## config.mk

```make
export PLATFORM = asap7
export DESIGN_NAME = hours_flat
export DESIGN_NICKNAME = d
export VERILOG_FILES = /design/src/rtl/clock_pkg.sv /design/src/rtl/hours_if.sv /design/src/rtl/hour_next.sv /design/src/rtl/hours.sv /design/src/flat_wrapper.sv
export SDC_FILE = /design/constraint.sdc
export NUM_CORES = 1
export LEC_CHECK = 0
export BUFFER_PORTS_ARGS = -buffer_cell BUFx2_ASAP7_75t_R
export CAP_MARGIN = 20
export CORE_UTILIZATION = 35
export CORNER = TC
export DETAILED_ROUTE_END_ITERATION = 8
export PLACE_DENSITY = 0.59
export SETUP_SLACK_MARGIN = 40.0
export SLEW_MARGIN = 20
export SYNTH_ARGS = -nofsm -noshare
export SYNTH_HDL_FRONTEND = slang
export SYNTH_SLANG_ARGS = --single-unit
```

## constraint.sdc

```tcl
# times in ps, capacitances in fF
create_clock -name clkMSec -period 200 [get_ports clkMSec]
set_input_delay 20 -clock clkMSec [delete_from_list [all_inputs] [get_ports clkMSec]]
set_output_delay 20 -clock clkMSec [all_outputs]
set_load 1 [all_outputs]
```

## src/rtl/clock_pkg.sv

```systemverilog
// Shared types and constants for the digital-clock hour counter.
//   hour_state_t : FSM encoding for the hour sequencer
//   HOUR_*       : binary hour limits and midnight values per display mode
package clock_pkg;

  localparam int unsigned HOUR_W = 5;

  typedef enum logic [1:0] {IDLE, CHECK, INC, WRAP} hour_state_t;

  localparam logic [HOUR_W-1:0] HOUR_MAX_12 = 5'd12;
  localparam logic [HOUR_W-1:0] HOUR_MAX_24 = 5'd23;
  localparam logic [HOUR_W-1:0] HOUR_RST_12 = 5'd12;
  localparam logic [HOUR_W-1:0] HOUR_RST_24 = 5'd0;

endpackage

```

## src/rtl/hours_if.sv

```systemverilog
// Hour counter bus: advance pulses in, BCD hour digits / pm / changeDay out.
//   changeHour, advHour : one-cycle advance requests (auto from minutes, manual)
//   hourMSB, hourLSB    : BCD tens / units of the displayed hour
//   pm, changeDay       : PM flag and midnight-rollover pulse
interface hours_if;
  logic       changeHour;
  logic       advHour;
  logic [1:0] hourMSB;
  logic [3:0] hourLSB;
  logic       pm;
  logic       changeDay;

  modport master (output changeHour, advHour,
                  input  hourMSB, hourLSB, pm, changeDay);
  modport slave  (input  changeHour, advHour,
                  output hourMSB, hourLSB, pm, changeDay);
endinterface

```

## src/rtl/hour_next.sv

```systemverilog
// Combinational successor of the current hour in the selected display mode.
//   i_hour, i_pm   : current binary hour and pm flag
//   o_hour, o_pm   : hour/pm after one non-wrapping advance
//   o_is_last      : current hour is the last before midnight
//   o_msb, o_lsb   : BCD split of o_hour
module hour_next
  import clock_pkg::*;
#(
  parameter bit MODE_24H = 1'b0
) (
  input  logic [HOUR_W-1:0] i_hour,
  input  logic              i_pm,
  output logic [HOUR_W-1:0] o_hour,
  output logic              o_pm,
  output logic              o_is_last,
  output logic [1:0]        o_msb,
  output logic [3:0]        o_lsb
);

  logic [HOUR_W-1:0] w_base;

  // Successor hour and pm; 12h mode counts 12,1..11 and flips pm entering 12
  always_comb begin
    o_hour    = i_hour + 5'd1;
    o_pm      = 1'b0;
    o_is_last = 1'b0;
    if (MODE_24H) begin
      o_is_last = (i_hour == HOUR_MAX_24);
      if (i_hour == HOUR_MAX_24) o_hour = 5'd0;
    end else begin
      o_is_last = (i_hour == 5'd11) && i_pm;
      o_pm      = (i_hour == 5'd11) ? ~i_pm : i_pm;
      if (i_hour == HOUR_MAX_12) o_hour = 5'd1;
    end
  end

  // Binary to BCD for 0..23
  always_comb begin
    o_msb  = 2'd0;
    w_base = 5'd0;
    if (o_hour >= 5'd20) begin
      o_msb  = 2'd2;
      w_base = 5'd20;
    end else if (o_hour >= 5'd10) begin
      o_msb  = 2'd1;
      w_base = 5'd10;
    end
    o_lsb = 4'(o_hour - w_base);
  end

endmodule

```

## src/rtl/hours.sv

```systemverilog
// Hour counter: queues auto/manual advance pulses and steps the hour through
// IDLE -> CHECK -> INC/WRAP, with registered BCD digits, pm and changeDay.
//   clkMSec, reset : clock and synchronous active-high reset
//   bus (slave)    : changeHour/advHour in; hourMSB/hourLSB/pm/changeDay out
module hours
  import clock_pkg::*;
#(
  parameter bit MODE_24H = 1'b0
) (
  input  logic clkMSec,
  input  logic reset,
  hours_if.slave bus
);

  localparam logic [HOUR_W-1:0] L_MID_HOUR = MODE_24H ? HOUR_RST_24 : HOUR_RST_12;
  localparam logic [1:0]        L_MID_MSB  = MODE_24H ? 2'd0 : 2'd1;
  localparam logic [3:0]        L_MID_LSB  = MODE_24H ? 4'd0 : 4'd2;

  hour_state_t       r_state, w_state_nxt;
  logic              r_pend_auto, r_pend_man, r_src_auto;
  logic [HOUR_W-1:0] r_hour;
  logic              r_pm;
  logic [1:0]        r_msb;
  logic [3:0]        r_lsb;
  logic              r_change_day;

  logic              w_take_auto, w_take_man, w_do_inc, w_do_wrap;
  logic [HOUR_W-1:0] w_nxt_hour;
  logic              w_nxt_pm, w_is_last;
  logic [1:0]        w_nxt_msb;
  logic [3:0]        w_nxt_lsb;

  hour_next #(.MODE_24H(MODE_24H)) u_next (
    .i_hour    (r_hour),
    .i_pm      (r_pm),
    .o_hour    (w_nxt_hour),
    .o_pm      (w_nxt_pm),
    .o_is_last (w_is_last),
    .o_msb     (w_nxt_msb),
    .o_lsb     (w_nxt_lsb)
  );

  // State register
  always_ff @(posedge clkMSec) begin
    if (reset) r_state <= IDLE;
    else       r_state <= w_state_nxt;
  end

  // Next state and per-state strobes; auto requests win over manual
  always_comb begin
    w_state_nxt = r_state;
    w_take_auto = 1'b0;
    w_take_man  = 1'b0;
    w_do_inc    = 1'b0;
    w_do_wrap   = 1'b0;
    case (r_state)
      IDLE: begin
        if (r_pend_auto) begin
          w_take_auto = 1'b1;
          w_state_nxt = CHECK;
        end else if (r_pend_man) begin
          w_take_man  = 1'b1;
          w_state_nxt = CHECK;
        end
      end
      CHECK:   w_state_nxt = w_is_last ? WRAP : INC;
      INC: begin
        w_do_inc    = 1'b1;
        w_state_nxt = IDLE;
      end
      WRAP: begin
        w_do_wrap   = 1'b1;
        w_state_nxt = IDLE;
      end
      default: w_state_nxt = IDLE;
    endcase
  end

  // Pending flags, source latch, hour and output registers
  always_ff @(posedge clkMSec) begin
    if (reset) begin
      r_pend_auto  <= 1'b0;
      r_pend_man   <= 1'b0;
      r_src_auto   <= 1'b0;
      r_hour       <= L_MID_HOUR;
      r_pm         <= 1'b0;
      r_msb        <= L_MID_MSB;
      r_lsb        <= L_MID_LSB;
      r_change_day <= 1'b0;
    end else begin
      // a repeat pulse while the flag is set simply merges into it
      r_pend_auto  <= (r_pend_auto & ~w_take_auto) | bus.changeHour;
      r_pend_man   <= (r_pend_man  & ~w_take_man)  | bus.advHour;
      if (w_take_auto || w_take_man) r_src_auto <= w_take_auto;
      r_change_day <= w_do_wrap & r_src_auto;
      if (w_do_inc) begin
        r_hour <= w_nxt_hour;
        r_pm   <= w_nxt_pm;
        r_msb  <= w_nxt_msb;
        r_lsb  <= w_nxt_lsb;
      end else if (w_do_wrap) begin
        r_hour <= L_MID_HOUR;
        r_pm   <= 1'b0;
        r_msb  <= L_MID_MSB;
        r_lsb  <= L_MID_LSB;
      end
    end
  end

  assign bus.hourMSB   = r_msb;
  assign bus.hourLSB   = r_lsb;
  assign bus.pm        = r_pm;
  assign bus.changeDay = r_change_day;

endmodule

```

## src/flat_wrapper.sv

```systemverilog
// flat-port wrapper written by rule: the top's interface ports become plain ports
module hours_flat import clock_pkg::*;
#(
  parameter bit MODE_24H = 1'b0
)
  (clkMSec, reset, bus_changeHour, bus_advHour, bus_hourMSB, bus_hourLSB, bus_pm, bus_changeDay);
  hours_if bus_i ();
  input  logic clkMSec;
  input  logic reset;
  input wire logic [$bits(bus_i.changeHour)-1:0] bus_changeHour;
  input wire logic [$bits(bus_i.advHour)-1:0] bus_advHour;
  output wire logic [$bits(bus_i.hourMSB)-1:0] bus_hourMSB;
  output wire logic [$bits(bus_i.hourLSB)-1:0] bus_hourLSB;
  output wire logic [$bits(bus_i.pm)-1:0] bus_pm;
  output wire logic [$bits(bus_i.changeDay)-1:0] bus_changeDay;
  assign bus_i.changeHour = bus_changeHour;
  assign bus_i.advHour = bus_advHour;
  assign bus_hourMSB = bus_i.hourMSB;
  assign bus_hourLSB = bus_i.hourLSB;
  assign bus_pm = bus_i.pm;
  assign bus_changeDay = bus_i.changeDay;
  hours #(.MODE_24H(MODE_24H)) u_core (.clkMSec(clkMSec), .reset(reset), .bus(bus_i));
endmodule
```

== After elaboration in Yosys (flattened, before gate mapping) ==
Cells that the tools add are included.

* $add $sub $neg: 2
* $lt $le $gt $ge: 2
* Equal/unequal tests: 7
* Multiplexer cells: 25
* Bitwise logic cells: 8
* Reductions and logical operators: 6

{| class="wikitable"
|+ Operators with widths
! operator !! number
|-
| $mux 4 || 4
|-
| $mux 5 || 3
|-
| $mux 1 || 12
|-
| $eq 5x4->1 const B || 2
|-
| $mux 2 || 5
|-
| $pmux 2 s3 || 1
|-
| $add 5x1->5 const B || 1
|-
| $ge 5x4->1 const B || 1
|-
| $ge 5x5->1 const B || 1
|-
| $eq 2x2->1 const B || 2
|-
| $sub 4x4->4 || 1
|-
| $and 1x1->1 || 3
|-
| $ne 3x1->1 const B || 1
|-
| $not 1->1 || 3
|-
| $eq 2x1->1 const B || 1
|-
| $logic_not 2->1 || 1
|-
| $ne 2x2->1 const B || 1
|-
| $or 1x1->1 || 2
|-
| $reduce_and 2->1 || 1
|-
| $reduce_bool 2->1 || 1
|-
| $reduce_or 2->1 || 1
|-
| $logic_and 1x1->1 || 1
|-
| $logic_or 1x1->1 || 1
|}

* Register bits: 18
* Input port bits: 4
* Output and inout port bits: 8
* Logic and storage cells: 59

== Longest topological paths before layout ==
Gate-level depths: netlist of run 1.

* Depth after elaboration: 7
* Mapped depth: 6
* Depth with buffers taken out: 5

== Cells and area by module ==
Synthesis of run 1 repeated with hierarchy kept, for this count alone.

* Cell total of the unflattened synthesis: 145
* Area, all modules: 16.607 um^2

{| class="wikitable"
|+ By module, submodules not included
! module !! instances !! cells each !! area an instance (um^2) !! sequential area each (um^2)
|-
| hours || 1 || 89 || 10.979 || 5.249
|-
| hour_next || 1 || 56 || 5.628 || 0.000
|}

== Least setup slack after synthesis of run 1 ==
Ideal clock, no wire load.

* Path type: register to register
* Start: reg, netlist name u_core.bus.hourLSB[0]
* End: reg u_core.r_lsb[3] (netlist: u_core.bus.hourLSB[3])
* Setup time: 17.1 ps
* Arrival time: 203.4 ps
* Required time: 182.9 ps
* Slack: -20.5 ps
* Stages on the path, launching flop included: 7
* Path buffers: 1
* Clock period less this slack: 220.5 ps
* Path through: DFFHQNx1 -> BUFx6f -> XNOR2x1 -> OR4x1 -> NAND3x1 -> AND4x1 -> AO21x2

{| class="wikitable"
|+ RTL lines
! item !! line !! text
|-
| end signal: assignment || hours.sv:100 || <nowiki>r_lsb <= w_nxt_lsb;</nowiki>
|-
| end: declaration || hours.sv:24 || <nowiki>logic [3:0] r_lsb;</nowiki>
|}

==> run_results.csv, run 1 <==
group,metric,value,unit
run_status,status,"finished, violations left",
run_status,violations,"setup timing",
timing,finalSetupTns,-213,ps
setup_path,worstSetupPathType,"reg -> reg",
floorplanning,dieWidth,8.53,µm
floorplanning,rows,23,
timing,clock_skew,3.56,ps
logic_synthesis,synthesis.nets,131,
final_layout,nets,163,
final_layout,layout_common_cells,"BUFx3 (23), DFFHQNx1 (16), AO21x1 (15), BUFx2 (15), INVx1 (14)",
timing,worst_slack,-27.2,ps
power_and_ir_drop,p_int,159,µW
logic_synthesis,syn-cell-area,14.9,µm²
placed_design,place_area,18.4,µm²
global_routing,grtUsageTotal,5.23,%
clock_network,clk_latency,45,ps
routing,vias,1154,
setup_path,arrival,260,ps
routing,routedWlPerCell,1.35,µm
placed_design,place_ws,-33.0,ps
placed_design,gp_congestion,0.485,
final_layout,layout-drive-gt1-share,42.4,%
logic_synthesis,synthFlopType,"DFFHQNx1",
power_and_ir_drop,pwr-share-comb,26.3,%
logic_synthesis,yosysSeqAreaShare,33.2,%
setup_path,worst_path_largest_cell_delay,82,ps
final_layout,syn_to_final_growth,27.1,%
clock_network,cts.clk_slew.worst_paths,29,ps
run,cap_viol_max_count,0,
routing,routed_wl,276,µm
power_and_ir_drop,clock_power_share,23.3,%
timing,drv_slew,0,
power_and_ir_drop,p_leak,0.0203,µW
setup_path,critPathRequiredTime,233,ps
routing,drc_errors,0,
routing,drtPass1Iterations,3,
floorplanning,io_pins,12,
logic_synthesis,synth.avg_cell_area,0.118,µm²
power_and_ir_drop,swShare,28.8,%
routing,drtIter0Drc,13,
global_routing,grt_pass1_wl,468,µm
power_and_ir_drop,switchingPower,64.6,µW
logic_synthesis,synth_seq_cells,17,
routing,viasPerCell,5.66,
setup_path,critPathMaxFanout,6,
clock_network,clk_path_buf_depth,2,
timing,hold_slack,3.83,ps
clock_network,cts_buffers,3,
timing,finalSetupViolCount,11,
global_routing,grt_overflow,0,
power_and_ir_drop,power,224,µW
floorplanning,core-area,40.2,µm²
setup_path,cp-end-kind,"register",
setup_path,worst_setup_path_start_kind,"register",
logic_synthesis,synth_cell_type_count,26,
floorplanning,die_h,8.53,µm
timing,slew_headroom,84.9,%
timing,worst_pin_slew,48.2,ps
logic_synthesis,async_reset_ff_share,0,%
routing,ant_nets,0,
setup_path,crit_chain,"AND2x2, OR3x1, OA21x2, AO22x1, NAND2x1",
power_and_ir_drop,max-vdd-ir-drop,2710,µV
setup_path,critPathBufInv,0,
placed_design,port_buffers,11,
logic_synthesis,syn_inst,127,
final_layout,n_antenna_cell,0,
clock_network,ctsRootBufferMaster,"BUFx2",
setup_path,r2r_slack,-27,ps
clock_network,clkSinkCount,17,
logic_synthesis,ys_warn_count,1,
timing,hold_viol,0,
clock_network,cts_tree,"done",
timing,max_clock_freq,4400,MHz
hold_path,hp-class,"in -> reg",
timing,post-route-min-period,227,ps
setup_path,slowest_stage,"DFFHQNx2",
setup_path,cp_top_family,"flip-flops",
final_layout,final_common_cell,"BUFx3",
power_and_ir_drop,p_seq_share,50.3,%
global_routing,grt_pass1_vias,1061,
placed_design,dp_hpwl,220,µm
timing,rsz0062_at_grt,"yes",
floorplanning,dieArea,72.8,µm²
clock_network,h-tree-depth,1,
power_and_ir_drop,pwr_density_cell,11800,nW/µm²
timing,min_period_over_period,114,%
floorplanning,floorplan.initialDensity,37.1,%
final_layout,final_cell_area,19.0,µm²
global_routing,grt_max_degree,13,
## area by class of cell
cell class              instances  area [µm²]
inverters                      17       0.802
multi-input cells              84        8.47
fillers                       203        21.3
flip-flops and latches         17        4.97
clock buffers                   4       0.292
repair buffers                 36        3.11
well taps                      46        1.34
## worst min-delay path: stages
cell	delay (ps)
BUFx2	14
BUFx3	21
AOI21x1	9
## logic make-up after synthesis
| kind of cell | count (synthesis) | synth area share, % |
|---|---|---|
| AO/OA/AOI/OAI | 34 | 23.6 |
| XOR/XNOR | 3 | 3.42 |
| buffers and inverters | 26 | 10.4 |
| flip-flops | 17 | 33.2 |
| AND/OR/NAND/NOR | 47 | 29.3 |
## Yosys cell counts (all sizes together) (2+ instances only)
cell type / count / area share, %
AND4: 2 / 1.4
AOI22: 2 / 2.0
OA21: 7 / 4.8
BUF: 9 / 5.5
OR3: 7 / 4.1
AO22: 2 / 1.8
XNOR2: 3 / 3.4
NAND2: 9 / 5.3
AND3: 7 / 4.1
AO21: 16 / 9.5
AND2: 10 / 5.9
OR4: 3 / 2.1
DFFHQN: 17 / 33
INV: 17 / 5.0
OA211: 2 / 1.6
NOR2: 6 / 3.5
AOI21: 3 / 2.3
## metrics by stage
stage | std cells | utilization [%]
3_3_place_gp | 197 | 45.7
4_1_cts | 203 | 46.9
5_1_grt | 204 | 47.2
3_5_place_dp | 197 | 45.7
6_report | 204 | 47.2
2_1_floorplan | 127 | -
## what timing repair did
action | in CTS | in global routing
resized for setup | 3 | 1
endpoints found under the setup margin | 17 | 20
endpoints found under the hold margin | 2 | 0
setup buffers | 0 | 1
pin swaps | 7 | 2
hold buffers | 2 | 0
## power by group through the flow
| stage | logic [µW] | clock network, µW | registers, µW |
|---|---|---|---|
| floorplan | 46.2 | 0 | 116 |
| global placement | 57.3 | 0 | 117 |
| detailed placement | 57.5 | 0 | 117 |
| CTS | 58.3 | 53.1 | 113 |
| global route | 61.6 | 56.3 | 113 |
| finish | 59.0 | 52.3 | 113 |
## worst paths after layout
path,startpoint,end,depth (start not counted)
worst max-delay path,u_core.bus.hourLSB[0],u_core.bus.hourMSB[0],5
worst min-delay path,reset,u_core.r_src_auto,3
worst max register to register,u_core.bus.hourLSB[0],u_core.bus.hourMSB[0],5
worst min register to register,u_core.r_src_auto,u_core.bus.changeDay,2
## registers in the layout (all words and copies together) (netlist names)
name / count
u_core.bus.hourLSB: 4
u_core.r_hour: 4
u_core.bus.hourMSB: 2
u_core.r_state: 2
u_core.bus.changeDay: 1
u_core.bus.pm: 1
u_core.r_pend_auto: 1
u_core.r_pend_man: 1
u_core.r_src_auto: 1
## metal layers
layer | share of wire [%] | wire length (µm) | GRT usage, %
M5 | 1.8 | 5 | 1.24
M7 | 0 | 0 | 0
M4 | 6.2 | 17 | 2.19
M6 | 0 | 0 | 0
M2 | 43 | 119 | 11.8
M3 | 48 | 133 | 10.3
(Power assumes the default switching activity.)
==> run 2: changes to the inputs <==
CELL_PAD_IN_SITES_DETAIL_PLACEMENT = 1   (was unset)
CELL_PAD_IN_SITES_GLOBAL_PLACEMENT = 2   (was unset)
CORE_MARGIN = 2   (was unset)
CORE_UTILIZATION = 33   (was 35)
PLACE_DENSITY = 0.79   (was 0.59)
==> run 2 against run 1 <==
  * The flow still finishes with violations (setup timing)
  * Clock power up 1%
  * Largest cell class unchanged
  * Via count increased by 4.9%
  * Core utilization fell by 1.2 points
  * Global-route usage fell by 1.6 points
  * Clock skew decreased by 0.20 ps
  * Flip-flop and latch count unchanged
  * Die area grew 58%
  * Routed wire length rose by 19%
==> run_results.csv, run 2 (synthesis gave the netlist of run 1 again) <==
group,metric,value,unit
run_status,status,"finished, violations left",
run_status,violations,"setup timing",
final_layout,layout-drive-gt1-share,44.8,%
timing,slew_headroom,84.4,%
timing,finalSetupViolCount,12,
timing,worst_pin_slew,49.9,ps
placed_design,gp_congestion,0.496,
power_and_ir_drop,power,232,µW
setup_path,worst_setup_path_start_kind,"register",
clock_network,clk_path_buf_depth,2,
routing,viasPerCell,5.73,
timing,post-route-min-period,229,ps
hold_path,hp-class,"in -> reg",
routing,drtPass1Iterations,2,
final_layout,nets,168,
timing,worst_slack,-29.3,ps
setup_path,reg2regPathDepth,5,
final_layout,stdcell_count,211,
global_routing,grtUsageTotal,3.64,%
clock_network,cts_buffers,3,
routing,vias,1210,
run,cap_viol_max_count,0,
power_and_ir_drop,pwr_density_cell,11700,nW/µm²
final_layout,layout_common_cells,"BUFx3 (26), DFFHQNx1 (16), AO21x1 (15)",
clock_network,clkSinkCount,17,
setup_path,cp-endpoint,"u_core.bus.hourLSB[3]",
timing,min_period_over_period,115,%
clock_network,ctsRootBufferMaster,"BUFx2",
timing,clock_skew,3.36,ps
setup_path,arrival,264,ps
timing,drv_slew,0,
clock_network,clk_latency,45,ps
routing,routed_wl,329,µm
final_layout,fillers,300,
floorplanning,floorplan.initialDensity,34.7,%
routing,drtIter0Drc,31,
setup_path,r2r_slack,-29,ps
setup_path,cp-end-kind,"register",
clock_network,cts.clk_slew.worst_paths,31,ps
placed_design,port_buffers,11,
floorplanning,core-area,43.0,µm²
floorplanning,dieWidth,10.7,µm
global_routing,grt_pass1_vias,1139,
setup_path,worstSetupPathType,"reg -> reg",
power_and_ir_drop,max-vdd-ir-drop,2530,µV
setup_path,r2r-end,"u_core.bus.hourLSB[3]",
routing,drc_errors,0,
floorplanning,io_pins,12,
clock_network,cts_tree,"done",
timing,rsz0062_at_grt,"yes",
setup_path,startpoint,"u_core.bus.hourLSB[0]",
routing,routedWlPerCell,1.56,µm
placed_design,placedCellCount,198,
setup_path,critPathMaxFanout,6,
final_layout,fin_util,45.9,%
global_routing,grt_max_degree,10,
hold_path,hold_path_startpoint,"reset",
global_routing,grt_pass1_wl,539,µm
placed_design,place_ws,-34.0,ps
floorplanning,die_h,10.7,µm
final_layout,final_common_cell,"BUFx3",
timing,hold_slack,4.20,ps
routing,ant_nets,0,
global_routing,grt_overflow,0,
setup_path,critPathRequiredTime,235,ps
floorplanning,dieArea,115,µm²
power_and_ir_drop,p_leak,0.0220,µW
floorplanning,rows,24,
setup_path,r2r-start,"u_core.bus.hourLSB[0]",
final_layout,syn_to_final_growth,32.4,%
timing,max_clock_freq,4360,MHz
final_layout,n_antenna_cell,0,
timing,hold_viol,0,
placed_design,dp_hpwl,265,µm
clock_network,h-tree-depth,1,
run 2: critical path, stage by stage (launching register included):
cell and delay, ps:
DFFHQNx2 84, XNOR2x1 33, OR4x1 39, NAND3x1 14
AND4x1 30, AO21x2 17
run 2: worst min path at each step:
stage,endpoint,depth (start not counted)
2_1_floorplan,u_core.r_pend_auto,1
3_3_place_gp,u_core.r_pend_auto,2
3_5_place_dp,u_core.r_pend_man,2
4_1_cts,u_core.r_src_auto,3
5_1_grt,u_core.r_src_auto,3
6_report,u_core.r_src_auto,3
run 2: per-stage QoR:
stage                     cell area (µm²)  TNS (ps)
after floorplan                      15.1      -101
final                                19.8      -219
after CTS                            19.5      -220
after global routing                 19.8      -272
after detailed placement             18.4      -247
after global placement               18.4      -221
run 2: area by class of cell:
class / instances / area, µm² / share of cell area [%]
clock buffer: 4 / 0.292 / 1.47
timing repair buffer: 41 / 3.70 / 18.7
sequential: 17 / 4.97 / 25.1
multi-input combinational: 84 / 8.60 / 43.5
tap: 48 / 1.40 / 7.08
inverter: 17 / 0.802 / 4.06
run 2: report_power, final:
group          total (µW)  switching (µW)  internal [µW]  leakage (µW)
clock                52.8            32.3           20.4      0.000273
sequential            113            5.55            108       0.00380
combinational        66.1            29.5           36.6        0.0179
total                 232            67.4            165        0.0220
run 2: metal layers:
metal	up-vias	share of wire, %	routed length (µm)	GRT usage, %
M1	496	-	-	-
M2	663	40	133	7.76
M3	42	52	170	7.78
M4	9	6.1	20	1.04
M5	0	1.5	5	0.885
M6	0	0	0	0
M7	-	0	0	0
run 2: timing repair:
action,4_1_cts,5_1_grt
setup endpoints to repair,18,19
hold endpoints to repair,2,0
pin swaps,13,4
setup buffers,5,2
gates cloned,0,0
resized for setup,8,3
hold buffers,2,0
==> run 3: changes to the inputs <==
CORE_UTILIZATION = 35   (was 33)
clock period = 280 ps   (was 200 ps; I/O delays follow)
==> run 3 against run 2 <==
  * The flow now finishes without violations
  * Fmax shrank 3.3%
  * Power shrank 28%
  * Worst setup slack better by 72 ps
  * Via count is 7.2% lower
  * Final cell count decreased by 9.5%
  * Critical path depth unchanged
  * Die area shrank 3.6%
  * Routed wire length down 5.2%
  * Sequential share of layout area grew 3.0 points
  * Clock-buffer cell count unchanged
  * Critical endpoint is now u_core.bus.pm
==> run_results.csv, run 3 (synthesis gave the netlist of run 1 again) <==
group,metric,value,unit
run_status,status,"complete, no violations",
timing,max_clock_freq,4220,MHz
setup_path,critPathMaxFanout,8,
placed_design,placedCellCount,179,
power_and_ir_drop,max-vdd-ir-drop,2340,µV
final_layout,syn_to_final_growth,18.7,%
setup_path,r2r-end,"u_core.bus.pm",
global_routing,grtUsageTotal,3.71,%
setup_path,worst_path_largest_cell_delay,84,ps
setup_path,worst_setup_path_start_kind,"register",
timing,drv_slew,0,
clock_network,cts_tree,"done",
global_routing,grt_pass1_vias,1151,
routing,ant_nets,0,
final_layout,fillers,274,
timing,min_period_over_period,84.7,%
global_routing,grtUsagem3,8.07,%
floorplanning,rows,23,
routing,drc_errors,0,
floorplanning,floorplan.initialDensity,37.4,%
hold_path,min_delay_worst_endpoint,"u_core.r_src_auto",
setup_path,r2r-start,"u_core.r_hour[1]",
setup_path,critPathRequiredTime,316,ps
final_layout,layout-drive-gt1-share,35.2,%
global_routing,grt_overflow,0,
setup_path,reg2regPathDepth,5,
timing,clock_skew,4.55,ps
power_and_ir_drop,p_int,121,µW
power_and_ir_drop,swShare,27.9,%
routing,routedWlPerCell,1.63,µm
final_layout,n_antenna_cell,0,
placed_design,dp_hpwl,234,µm
placed_design,gp_congestion,0.499,
timing,post-route-min-period,237,ps
power_and_ir_drop,clock_power_share,29.8,%
setup_path,arrival,273,ps
routing,m2_length,127,µm
clock_network,clk_path_buf_depth,2,
timing,finalSetupTns,0,ps
floorplanning,dieArea,111,µm²
clock_network,h-tree-depth,1,
timing,rsz0062_at_grt,"yes",
global_routing,globalRoutem2Util,7.27,%
power_and_ir_drop,pwr_density_cell,9500,nW/µm²
power_and_ir_drop,p_seq_share,49.0,%
floorplanning,core-area,39.9,µm²
hold_path,hp-class,"in -> reg",
floorplanning,io_pins,12,
routing,drtIter0Drc,28,
hold_path,hold_path_startpoint,"reset",
global_routing,grt_pass1_wl,535,µm
global_routing,use_m4,1.49,%
clock_network,clk_latency,46,ps
hold_path,hold_depth,3,
routing,vias,1123,
setup_path,r2r_slack,43,ps
clock_network,cts.clk_slew.worst_paths,30,ps
routing,route.m4.wl,15,µm
setup_path,worstSetupPathType,"reg -> reg",
clock_network,ctsRootBufferMaster,"BUFx2",
run,cap_viol_max_count,0,
floorplanning,dieWidth,10.5,µm
setup_path,crit_chain,"NOR2x1, AND4x1, AND3x1, OA21x2, OA21x2",
timing,slew_headroom,74.4,%
final_layout,multi_input_area,8.41,µm²
power_and_ir_drop,p_leak,0.0176,µW
global_routing,grt-busiest-layer,"M3",
timing,worst_pin_slew,82.0,ps
final_layout,nets,150,
final_layout,layout_common_cells,"INVx1 (17), BUFx2 (17), AO21x1 (15), DFFHQNx1 (15), AND2x2 (10)",
power_and_ir_drop,switchingPower,46.9,µW
placed_design,port_buffers,11,
routing,routed_wl,312,µm
setup_path,path_common_cell,"OA21x2",
final_layout,stdcell_count,191,
power_and_ir_drop,pwr-share-comb,21.2,%
floorplanning,die_h,10.5,µm
routing,drtPass1Iterations,2,
global_routing,grt_max_degree,13,
clock_network,clkSinkCount,17,
setup_path,cp-end-kind,"register",
clock_network,cts_buffers,3,
setup_path,slowest_stage,"DFFHQNx2",
timing,hold_viol,0,
routing,viasPerCell,5.88,
final_layout,ff_latch_area,4.99,µm²
timing,finalSetupViolCount,0,
routing,wl_m3,161,µm
-- run 3: cell count changes in the layout (fill, tap and decap cells not counted), moves of 2 or more --
cell / delta
AND2x4: -2
INVx1: +3
BUFx2: +3
AND2x2: +2
INVx2: -2
BUFx3: -17
BUFx6f: -4
-- run 3: power by group through the flow --
stage,Clock (µW),Combinational (µW),Sequential (µW)
5_1_grt,52.5,37.7,82.9
3_5_place_dp,0,32.8,85.7
2_1_floorplan,0,32.2,82.4
3_3_place_gp,0,32.5,85.6
4_1_cts,50.9,35.4,82.4
6_report,50.1,35.7,82.4
-- run 3: area by class of cell --
class	count	share of cell area [%]
multi-input combinational	84	47.5
timing repair buffer	23	10.2
tap	46	7.57
clock buffer	4	2.39
inverter	17	4.20
sequential	17	28.1
-- run 3: metal layers --
layer  up-vias  part of all wire, %
M7           -                    0
M6           0                    0
M5           0                  2.6
M4          10                  4.8
M3          31                   52
M2         622                   41
M1         460                    -
-- run 3: critical path, delay by kind of cell (launching register included) --
kind               cells  cell delay [ps]
AOI/OAI and AO/OA      2               42
DFF                    1               84
and+or+nand+nor        3              101
-- run 3: worst max-delay path by stage --
stage	cells after the start	start	slack, ps	end
4_1_cts	5	u_core.bus.hourLSB[0]	43	u_core.bus.hourLSB[3]
2_1_floorplan	6	u_core.bus.hourLSB[0]	60	u_core.bus.hourLSB[3]
6_report	5	u_core.r_hour[1]	43	u_core.bus.pm
5_1_grt	5	u_core.r_hour[1]	36	u_core.bus.hourLSB[3]
3_5_place_dp	5	u_core.bus.hourLSB[0]	26	u_core.bus.hourLSB[3]
3_3_place_gp	5	u_core.bus.hourLSB[0]	32	u_core.bus.hourMSB[0]
-- run 3: per-stage QoR --
| step | util [%] | setup slack [ps] | hold slack (ps) | power, µW | area (µm²) |
|---|---|---|---|---|---|
| after floorplan | - | 59.5 | 39.0 | 115 | 14.9 |
| after global placement | 41.6 | 32.1 | 52.1 | 118 | 16.6 |
| after detailed placement | 41.6 | 25.8 | 52.6 | 119 | 16.6 |
| after CTS | 44.0 | 42.8 | 1.34 | 169 | 17.6 |
| after global routing | 44.4 | 36.5 | 16.5 | 173 | 17.7 |
| final | 44.4 | 42.9 | 16.1 | 168 | 17.7 |
-- run 3: what timing repair did --
action	CTS	global route
pin swaps	1	4
hold buffers	1	2
setup buffers	5	0
gates resized for setup	2	0
hold endpoints to repair	2	2
endpoints found under the setup margin	6	3
